--- config.mk ---
export PLATFORM = asap7
export DESIGN_NAME = conversor_bcd_seq
export DESIGN_NICKNAME = d
export VERILOG_FILES = /design/src/rtl/conversor_pkg.sv /design/src/rtl/soma3.sv /design/src/rtl/conversor_bcd_seq.sv
export SDC_FILE = /design/constraint.sdc
export NUM_CORES = 1
export LEC_CHECK = 0
export BUFFER_PORTS_ARGS = -buffer_cell BUFx2_ASAP7_75t_R
export CAP_MARGIN = 20
export CORE_AREA = 1 1 14.4 14.6
export CORNER = BC
export CTS_BUF_LIST = BUFx4_ASAP7_75t_R
export CTS_CLUSTER_SIZE = 14
export DETAILED_ROUTE_END_ITERATION = 8
export DIE_AREA = 0 0 15.4 15.6
export PLACE_DENSITY_LB_ADDON = 0.25
export SLEW_MARGIN = 10
export SYNTH_ARGS = -nofsm -noshare
export SYNTH_HDL_FRONTEND = slang
export SYNTH_HIERARCHICAL = 1
export SYNTH_MINIMUM_KEEP_SIZE = 0
export SYNTH_SLANG_ARGS = --single-unit
export TNS_END_PERCENT = 100
--- constraint.sdc ---
# times in ps, capacitances in fF
create_clock -name clock -period 160 [get_ports clock]
set_input_delay 32 -clock clock [delete_from_list [all_inputs] [get_ports clock]]
set_output_delay 32 -clock clock [all_outputs]
set_load 2 [all_outputs]
--- src/rtl/conversor_pkg.sv ---
// rtl/conversor_pkg.sv - shared types and constants for the sequential BCD converter
package conversor_pkg;

  typedef enum logic [1:0] {
    OCIOSO   = 2'd0,
    CONVERTE = 2'd1,
    FIM      = 2'd2
  } estado_t;

  localparam int LARGURA_PADRAO = 32;
  localparam int NUM_DIGITOS    = 4;

endpackage

--- src/rtl/soma3.sv ---
// rtl/soma3.sv - double-dabble nibble correction: add 3 when the digit is 5 or more
module soma3 (
  input  logic [3:0] nibble,
  output logic [3:0] corrigido
);

  assign corrigido = (nibble >= 4'd5) ? nibble + 4'd3 : nibble;

endmodule

--- src/rtl/conversor_bcd_seq.sv ---
// rtl/conversor_bcd_seq.sv - sequential binary to 4-digit BCD converter (shift-and-add-3)
module conversor_bcd_seq
  import conversor_pkg::*;
#(
  parameter int LARGURA = LARGURA_PADRAO
) (
  input  logic               clock,
  input  logic               reset,
  input  logic               iniciar,
  input  logic [LARGURA-1:0] entrada,
  output logic               ocupado,
  output logic               pronto,
  output logic [3:0]         saida1,
  output logic [3:0]         saida2,
  output logic [3:0]         saida3,
  output logic [3:0]         saida4
);

  localparam int CW = $clog2(LARGURA + 1);

  estado_t            estado;
  logic [LARGURA-1:0] bin;
  logic [15:0]        bcd;
  logic [15:0]        bcd_corr;
  logic [15:0]        res;
  logic [CW-1:0]      cont;
  logic [LARGURA+15:0] desloc;

  for (genvar g = 0; g < NUM_DIGITOS; g++) begin : g_soma3
    soma3 u_soma3 (
      .nibble    (bcd[4*g +: 4]),
      .corrigido (bcd_corr[4*g +: 4])
    );
  end

  // Shifting the combined word keeps LARGURA=1 legal; bcd[15] falls off the top.
  assign desloc = {bcd_corr, bin} << 1;

  always_ff @(posedge clock) begin
    if (reset) begin
      estado  <= OCIOSO;
      bin     <= '0;
      bcd     <= '0;
      cont    <= '0;
      res     <= '0;
      ocupado <= 1'b0;
      pronto  <= 1'b0;
    end else begin
      pronto <= 1'b0;
      case (estado)
        OCIOSO: begin
          if (iniciar) begin
            bin     <= entrada;
            bcd     <= '0;
            cont    <= CW'(LARGURA);
            ocupado <= 1'b1;
            estado  <= CONVERTE;
          end
        end
        CONVERTE: begin
          bcd  <= desloc[LARGURA +: 16];
          bin  <= desloc[LARGURA-1:0];
          cont <= cont - 1'b1;
          if (cont == CW'(1)) estado <= FIM;
        end
        FIM: begin
          res     <= bcd;
          pronto  <= 1'b1;
          ocupado <= 1'b0;
          estado  <= OCIOSO;
        end
        default: begin
          ocupado <= 1'b0;
          estado  <= OCIOSO;
        end
      endcase
    end
  end

  assign saida1 = res[3:0];
  assign saida2 = res[7:4];
  assign saida3 = res[11:8];
  assign saida4 = res[15:12];

endmodule
* After elaboration in Yosys (flattened, before gate mapping)
Cells that the tools add are included.
** Storage, ports and cells
- Output and inout bits :: 18
- Latch bits :: 0
- Memory bits (writable) :: 0
- Bits in registers :: 74
- Memories :: 0
- Logic and storage cells :: 43
- ROM bits :: 0
** Operators by class
- Shifts and indexed selects :: 0
- Bitwise logic cells :: 1
- Reduce and logical (&&, ||, !) cells :: 5
- Divide/modulo/power cells :: 0
- Multipliers :: 0
- $lt $le $gt $ge :: 4
- Multiplexer cells :: 16
- $add $sub $neg :: 5
- Equal/unequal tests :: 5
** Operators with widths (number)
- 32-bit one-hot mux with 2 select lines :: 1
- 32-bit two-way mux :: 1
- 16-bit one-hot mux with 2 select lines :: 1
- 4-bit by 3-bit greater-or-equal comparator with 1-bit output (second input constant) :: 4
- 16-bit two-way mux :: 1
- 4-bit by 2-bit adder with 4-bit output (second input constant) :: 3
- 4-bit two-way mux :: 3
- 6-bit one-hot mux with 2 select lines :: 1
- 6-bit by 1-bit == test with 1-bit output (second input constant) :: 1
- 6-bit two-way mux :: 1
- 2-bit AND reduction :: 3
- 6-bit by 1-bit subtractor with 6-bit output (second input constant) :: 1
- 2-bit two-way mux :: 2
- 2-bit inequality test (second input constant) :: 2
- 2-bit one-hot mux with 2 select lines :: 1
- 3-bit by 2-bit adder with 3-bit output (second input constant) :: 1
- 3-bit two-way mux :: 1
- 2-bit by 1-bit == test with 1-bit output (second input constant) :: 1
- 2-bit == test (second input constant) :: 1
- 2-bit logical NOT :: 1
- 1-bit two-way mux :: 2
- 1-bit one-hot mux with 2 select lines :: 1
- 2-bit nonzero test :: 1
- 1-bit NOT :: 1

* Depth between registers and ports, before layout
Gate-level depths: netlist of the first run.
- Word-level depth :: 3
- Depth in mapped cells :: 6
- Gate-level depth less buffers :: 5

* Cells and area by module
Netlist of the first run, hierarchy kept.
** Modules (own cells, without submodules)
- conversor_bcd_seq :: area each 47.677 µm², cells an instance 362, sequential area each 21.578 µm², times used 1
- soma3 :: area each 1.283 µm², cells an instance 13, sequential area each 0.000 µm², times used 4

* Worst setup path before layout of the first run
OpenSTA, ideal clock, no wires.
- Kind :: register to register
- Start point :: reg cont[1]
- End point :: reg cont[5]
- Cell stages (with the launch flop) :: 5
- Setup slack :: 13.4 ps
- Data arrival time :: 131.4 ps
- Required time :: 144.8 ps
- Cell sequence :: DFFHQNx1 -> AND4x1 -> OA211x2 -> XNOR2x1 -> AO21x1
** Between the ends
- Longest elaborated chain between the ends :: 2
** RTL lines
- start: declaration :: line conversor_bcd_seq.sv:26 : logic [CW-1:0] cont;
- start signal: assignment :: line conversor_bcd_seq.sv:55 : cont <= CW'(LARGURA);
- start signal: assignment :: line conversor_bcd_seq.sv:63 : cont <= cont - 1'b1;
- 6-bit by 1-bit subtractor with 6-bit output :: line conversor_bcd_seq.sv:63
- 6-bit one-hot mux with 2 select lines :: line conversor_bcd_seq.sv:50 : case (estado)
Every way passes these cells.
A chain may end at the register's enable or synchronous reset.

* Worst setup path after layout of the first run
- Start point :: reg estado[0]
- End point :: reg bin[8]
** Between the ends
- Longest elaborated chain between the ends :: 3
- Elaborated cells between the ends (all ways) :: 6
** RTL lines
- start: declaration :: line conversor_bcd_seq.sv:21 : estado_t estado;
- start signal: assignment :: line conversor_bcd_seq.sv:41 : estado <= OCIOSO;
- start signal: assignment :: line conversor_bcd_seq.sv:57 : estado <= CONVERTE;
- start signal: assignment :: line conversor_bcd_seq.sv:64 : if (cont == CW'(1)) estado <= FIM;
- 2-bit by 1-bit == test with 1-bit output / 2-bit logical NOT (equally long branches) :: line conversor_bcd_seq.sv:50
- 2-bit nonzero test (no source line) / 2-bit inequality test (equally long branches)
- 2-bit AND reduction (no source line)
- end signal: assignment :: line conversor_bcd_seq.sv:53 : bin <= entrada;
- end signal: assignment :: line conversor_bcd_seq.sv:62 : bin <= desloc[LARGURA-1:0];
- end: declaration :: line conversor_bcd_seq.sv:22 : logic [LARGURA-1:0] bin;
Parallel ways exist; a longest one is shown, timed or not.

==> metrics, run 1 <==
Placed Area=between 50 and 60 µm²; CTS Sinks=74; Syn. warnings=36; NetSw=between 0.0004 and 0.0005 W; Clk pwr share=0.255; DRC=0; vias=roughly 3800; site row count=50; Setup CP Type=register to register; Area growth syn-to-layout=14.4%; pre-CTS setup slack=-1.84 ps; Final Setup Violations=0; Switching Share=0.299; Final Hold Vio Count=0; largest net degree at the start of global routing=39; Final Slew Violations=0; max_slew headroom=0.791; boundary pin count=53; Leak=around 39 nW; Die Ht=~16 µm; vias in the first global route=~3600; clock buffer depth=2; global-route wire length before repair=approximately 1700 µm; Final Wtd Congestion=~0.54; Int Power=0.00114 W; Max VDD drop=approximately 4800 µV; Inst Count DP=558; Max Clock Freq=~6400 MHz; Critical Path RT=between 150 and 200 ps; worst-skew pair later-pin latency=roughly 47 ps; Core Footprint=~180 µm²; area taken by multi-input logic gates=24.1 µm²; Die X=15.4 µm; 1st-iter DRT viols=around 110; most common cell after layout, fill and taps aside=INVx1; register share of total power=0.498; Cell Pwr Density=27100 mW/mm²; fin crit share=0.983; clk root buf=BUFx4; Post-Route WL=around 1000 µm; TritonRoute pass-1 iters=4; GRT Resource Usage Total=0.0542; global route overflow=0; fillers=a little under 900; unrepaired setup endpoints after global routing=false; HP Class=input pin to register; DR vias/cell=6.68; fin area=roughly 60 µm²; post-route insts no fill=approximately 580; clock skew=~2.8 ps; arrival time at the worst endpoint=between 150 and 200 ps; htree depth=3; diodes inserted=0; initial core utilization=0.292; crit-path max FO=26; ratio of cells with drive above 1 in the final layout=0.394; Setup crit end kind=register; Netlist Area Pre-Place=about 53 µm²; I/O Buffers=52; setup TNS=0 ps; Final WS setup=roughly 2.7 ps; DR WL/cell=1.81 µm; Comb pwr share=0.247; Setup Buffers After CTS=0; Storage cell area=about 22 µm²; Synthesized Nets=roughly 450; CTS tree=built; CTS buffer count=9; nets=just over 500; Final min period=between 150 and 200 ps; Die Area=around 240 µm²; Syn Inst Count=412; Routed Antenna Nets=0; Max Cap Violations=0; worst slew pin tran=around 67 ps; hpwl dp=just over 700 µm; Worst-path clk slew=18 ps; startpoint class of the critical path=register; status=finished clean; Post-Syn Area per Cell=0.128 µm²; most frequent cells in the layout=73 x INVx1, 72 x DFFHQNx1, 54 x AO21x1
## metal layers
layer	GRT usage	wire length (µm)	vias to the layer above
M7	0	0	-
M6	0	0	0
M5	0.0166	28	0
M4	0.0219	102	39
M3	0.101	472	216
M2	0.126	440	2025
M1	-	-	1561
## worst max-delay path, cell delays in order, from the launching register on
cell,delay (ps)
DFFHQNx2,55
BUFx3,23
NAND2x1,15
AND2x6,23
AO32x1,24
## power groups by stage
stage,logic (W),registers (W),clock network [W]
6_report,0.000403,0.000811,0.000416
5_1_grt,0.000422,0.000814,0.000448
4_1_cts,0.000403,0.000811,0.000426
3_5_place_dp,0.000401,0.000837,0
3_3_place_gp,0.000400,0.000837,0
2_1_floorplan,0.000355,0.000833,0
## layout make-up
cell class | instances | share of cell area
repair buffers | 79 | 0.107
inverters | 80 | 0.0618
flip-flops and latches | 74 | 0.359
well taps | 100 | 0.0485
multi-input cells | 226 | 0.400
clock inverters | 7 | 0.00800
clock buffers | 9 | 0.0153
## registers in the layout, indices dropped and copies added (netlist names)
signal / cells
pronto: 1
res: 16
cont: 6
estado: 2
ocupado: 1
bcd: 16
bin: 32
## stage by stage
step                      total power [W]   util  hold slack (ps)
after detailed placement          0.00124  0.325             37.4
after global placement            0.00124  0.325             36.3
after CTS                         0.00164  0.334             4.89
final                             0.00163  0.334             6.23
after floorplan                   0.00119      -             27.3
after global routing              0.00168  0.334             2.70
## path summary, 6_finish.rpt
check / startpoint / to / slack, ps / depth (start not counted)
max reg2reg: estado[0] / bin[8] / 3 / 4
max: estado[0] / bin[8] / 3 / 4
min reg2reg: bin[31] / bcd[0] / 37 / 1
min: reset / bin[2] / 6 / 3
## what timing repair did
item	CTS	global route
endpoints found under the hold margin	1	0
setup endpoints to repair	2	41
resized for setup	1	3
hold buffers	1	0
Note: power is estimated with default switching activity, not from simulation.
==> run 2, diff against run 1 <==
--- a/config.mk
+++ b/config.mk
@@ -7,12 +7,12 @@
 export LEC_CHECK = 0
 export BUFFER_PORTS_ARGS = -buffer_cell BUFx2_ASAP7_75t_R
 export CAP_MARGIN = 20
-export CORE_AREA = 1 1 14.4 14.6
+export CORE_AREA = 1 1 16 13.2
 export CORNER = BC
 export CTS_BUF_LIST = BUFx4_ASAP7_75t_R
 export CTS_CLUSTER_SIZE = 14
 export DETAILED_ROUTE_END_ITERATION = 8
-export DIE_AREA = 0 0 15.4 15.6
+export DIE_AREA = 0 0 17 14.2
 export PLACE_DENSITY_LB_ADDON = 0.25
 export SLEW_MARGIN = 10
 export SYNTH_ARGS = -nofsm -noshare
==> metrics, run 2 (synthesis results as in run 1) <==
nets=just over 500; vias=about 3900; Final Setup Violations=0; Max VDD drop=~5700 µV; Post-Route WL=1050 µm; global-route wire length before repair=1700 µm; Final Hold Vio Count=0; Max Cap Violations=0; most frequent cells in the layout=73 x INVx1, 73 x DFFHQNx1, 54 x AO21x1; fin crit share=0.984; status=finished clean; diodes inserted=0; Core Footprint=~180 µm²; max_slew headroom=0.852; post-route insts no fill=568; reg2reg path depth=4; CTS buffer count=9; global route overflow=0; GRT Resource Usage Total=0.0559; boundary pin count=53; CTS Sinks=74; startpoint class of the critical path=register; htree depth=3; clock skew=around 3.4 ps; DRC=0; hold path start=reset; max reg flops=32; Final Wtd Congestion=around 0.52; Setup CP Type=register to register; CTS tree=built; site row count=between 40 and 50; clock buffer depth=2; Die Area=around 240 µm²; hold endpoint=bin[2]; HP Class=input pin to register; R2R Path End=bin[8]; clk root buf=BUFx4; Die X=roughly 17 µm; Hold Path Depth=3; worst slew pin tran=~47 ps; I/O Buffers=between 50 and 60; Worst-path clk slew=roughly 18 ps; crit-path max FO=26; hpwl dp=716 µm; Cell Pwr Density=about 27000 mW/mm²; Routed Antenna Nets=0; arrival time at the worst endpoint=196 ps; worst r2r src=estado[0]; worst-skew pair later-pin latency=about 48 ps; largest net degree at the start of global routing=65; initial core utilization=0.296; Leak=a little under 40 nW; setup TNS=0 ps; 1st-iter DRT viols=between 60 and 70; Largest Register=bin; Die Ht=~14 µm; top flop regs=bin (32), bcd (16), res (16); fin area=60.7 µm²; Setup crit end kind=register; unrepaired setup endpoints after global routing=false; DR WL/cell=1.86 µm; Final min period=157 ps; TritonRoute pass-1 iters=4; DR vias/cell=between 6 and 7; ratio of cells with drive above 1 in the final layout=0.398; vias in the first global route=approximately 3600; Inst Count DP=547; Max Clock Freq=approximately 6400 MHz; flop2flop setup slack=around 2.5 ps; Area growth syn-to-layout=15.4%; Placed Area=58.7 µm²; Critical Path RT=198 ps; Final Slew Violations=0
==> run 2: changes by cell type in the layout (fill, tap and decap cells not counted), sizes merged <==
cell  previous run  this run
BUF             88        96
INV             87        84
==> run 2: stage by stage <==
stage | worst slack, ps | utilization | power [W] | hold slack, ps
after floorplan | 13.4 | - | 0.00119 | 27.3
after global placement | 1.89 | 0.330 | 0.00125 | 35.6
after detailed placement | 0.948 | 0.330 | 0.00125 | 35.8
after CTS | 5.39 | 0.339 | 0.00166 | 5.55
after global routing | 0.229 | 0.341 | 0.00171 | 4.51
final | 2.54 | 0.341 | 0.00166 | 6.73
==> run 2: worst max-delay path by stage <==
stage	depth (start not counted)	slack, ps	to	startpoint
after floorplan	4	13	cont[5]	cont[1]
after global placement	4	2	bin[13]	estado[0]
after detailed placement	4	0.9	bin[8]	estado[0]
after CTS	5	5	bin[24]	estado[1]
after global routing	4	0.2	bin[10]	estado[0]
final	4	3	bin[8]	estado[0]
==> run 2: where the power goes <==
part | internal [W] | leakage, nW | switching (W) | total, W
logic | 0.000221 | 26.6 | 0.000199 | 0.000420
clock network | 0.000187 | 1.06 | 0.000240 | 0.000427
registers | 0.000783 | 12.1 | 0.0000292 | 0.000812
total | 0.00119 | 39.8 | 0.000468 | 0.00166
==> run 2: critical path, stage by stage (launching register included) <==
cell and delay, ps:
DFFHQNx2 56, BUFx6f 21, NAND2x1 13, AND2x4 23
AO32x1 26
==> run 2: area by class of cell <==
class	count	area (µm²)
repair buffers	84	7.28
well taps	88	2.57
inverters	80	3.72
flip-flops and latches	74	21.6
fillers	852	117
multi-input cells	226	24.0
clock buffers	12	1.22
clock inverters	4	0.248
==> run 2: timing repair <==
| item | 4_1_cts | 5_1_grt |
|---|---|---|
| hold buffers | 1 | 0 |
| setup buffers | 0 | 4 |
| hold endpoints to repair | 1 | 0 |
| pin swaps | 0 | 0 |
| endpoints found under the setup margin | 1 | 21 |
| resized for setup | 1 | 1 |
==> run 2: metal layers <==
layer / global-route usage / wire length (µm)
M2: 0.129 / 449
M3: 0.101 / 467
M4: 0.0263 / 98
M5: 0.0184 / 39
M6: 0 / 0
M7: 0 / 0
==> run 3, diff against run 2 <==
==> constraint.sdc (replaced) <==
# times in ps, capacitances in fF
create_clock -name clock -period 160 [get_ports clock]
set_input_delay 8 -clock clock [delete_from_list [all_inputs] [get_ports clock]]
set_output_delay 8 -clock clock [all_outputs]
set_load 2 [all_outputs]
==> metrics, run 3 (synthesis results as in run 1) <==
register share of total power=0.490; Setup CP Type=register to register; Switching Share=0.280; boundary pin count=53; fillers=between 800 and 900; site row count=44; hpwl dp=710 µm; fin crit share=0.975; reg2reg path depth=4; Die Ht=~14 µm; area taken by multi-input logic gates=around 24 µm²; Routed Antenna Nets=0; NetSw=0.000464 W; Comb pwr share=0.263; routed length on M2=around 470 µm; initial core utilization=0.296; Critical Path RT=199 ps; Final Wtd Congestion=~0.52; setup TNS=0 ps; status=finished clean; Max Cap Violations=0; M4 WL=86 µm; worst r2r src=estado[1]; DRC=0; worst slew pin tran=between 50 and 60 ps; htree depth=3; critical path's slowest cell=DFFHQNx2; Max Clock Freq=~6400 MHz; worst-skew pair later-pin latency=about 47 ps; Die Area=approximately 240 µm²; vias=approximately 4000; Clk pwr share=0.247; Final Slew Violations=0; global route overflow=0; Leak=slightly above 40 nW; crit-path max FO=26; Final Hold Vio Count=0; Post-Route WL=approximately 1100 µm; hold endpoint=bin[2]; Max VDD drop=approximately 6500 µV; slowest stage delay, CP=54 ps; largest net degree at the start of global routing=40; hold path start=entrada[2]; flop2flop setup slack=between 3 and 4 ps; Hold Path Depth=5; CTS tree=built; most frequent cells in the layout=90 x BUFx2, 73 x INVx1, 72 x DFFHQNx1; ratio of cells with drive above 1 in the final layout=0.435; clock buffer depth=2; CTS Sinks=74; Largest Register=bin; GRT Resource Usage Total=0.0573; arrival time at the worst endpoint=just under 200 ps; vias in the first global route=3817; clk root buf=BUFx4; nets=around 540; Cell Chain, Critical Path=BUFx6f -> AND2x2 -> AND2x6 -> AO32x1; Cell Pwr Density=~26000 mW/mm²; Area growth syn-to-layout=19.3%; 1st-iter DRT viols=88; Final Setup Violations=0; DR vias/cell=approximately 6.7; Worst-path clk slew=between 15 and 20 ps; unrepaired setup endpoints after global routing=false; startpoint class of the critical path=register; clock skew=around 2.6 ps; post-layout power=~0.0017 W; diodes inserted=0; R2R Path End=bin[5]; DR WL/cell=1.83 µm; Final min period=approximately 160 ps; most common cell after layout, fill and taps aside=BUFx2; TritonRoute pass-1 iters=4; I/O Buffers=52; Int Power=roughly 0.0012 W; max reg flops=32; Routed M3 length=492 µm; Die X=about 17 µm; global-route wire length before repair=~1800 µm; Storage cell area=approximately 22 µm²; top flop regs=bin (32), bcd (16), res (16); Core Footprint=about 180 µm²; max_slew headroom=0.819; CTS buffer count=9; HP Class=input pin to register; Setup crit end kind=register
[run 3: changes by cell type in the layout (fill, tap and decap cells not counted), moves of 2 or more]
| cell | previous run | this run |
|---|---|---|
| BUFx6f | 6 | 8 |
| INVx2 | 8 | 6 |
| BUFx3 | 24 | 18 |
| BUFx2 | 53 | 90 |
[run 3: worst max-delay path by stage]
stage	startpoint	endpoint	slack, ps	cells after the start
4_1_cts	estado[0]	res[13]	0.01	3
3_3_place_gp	estado[1]	bin[2]	-3	4
5_1_grt	estado[1]	bin[13]	1	4
2_1_floorplan	cont[1]	cont[5]	13	4
3_5_place_dp	estado[1]	bin[31]	-4	5
6_report	estado[1]	bin[5]	4	4
[run 3: cell type report]
class,instances,area share
multi-input combinational,227,0.386
sequential,74,0.345
timing repair buffer,116,0.148
inverter,80,0.0593
tap,88,0.0409
clock buffer,12,0.0195
clock inverter,1,0.000930
[run 3: through the flow]
stage                     hold slack [ps]   util  worst slack [ps]  cells  area [µm²]
after floorplan                      3.26      -              13.4    412        52.6
after global placement               23.8  0.326             -2.95    543        58.0
after detailed placement             24.0  0.326             -3.94    543        58.0
after CTS                           0.643  0.349            0.0112    594        62.1
after global routing                0.350  0.353              1.35    598        62.7
final                                1.83  0.353              3.99    598        62.7
[run 3: routing by layer]
metal,vias to the layer above,GRT usage,share of wire
M2,2154,0.133,0.43
M7,-,0,0
M3,198,0.104,0.45
M4,48,0.0213,0.078
M1,1635,-,-
M5,0,0.0231,0.044
M6,0,0,0
[run 3: worst max-delay path, delay by kind of cell (launching register included)]
kind	cells	cell delay (ps)
flops	1	54
simple gates	2	44
compound gates	1	23
buf+inv	1	20
[run 3: what timing repair did]
item	CTS	global route
setup buffers	0	3
cloned	0	1
pin swaps	0	0
resized for setup	2	2
setup endpoints to repair	3	39
hold buffers	38	0
hold endpoints to repair	34	0
[run 3: power groups by stage]
stage	registers, W	logic [W]	clock network (W)
3_3_place_gp	0.000838	0.000401	0
3_5_place_dp	0.000838	0.000403	0
4_1_cts	0.000813	0.000426	0.000420
5_1_grt	0.000816	0.000458	0.000437
2_1_floorplan	0.000833	0.000355	0
6_report	0.000813	0.000437	0.000410
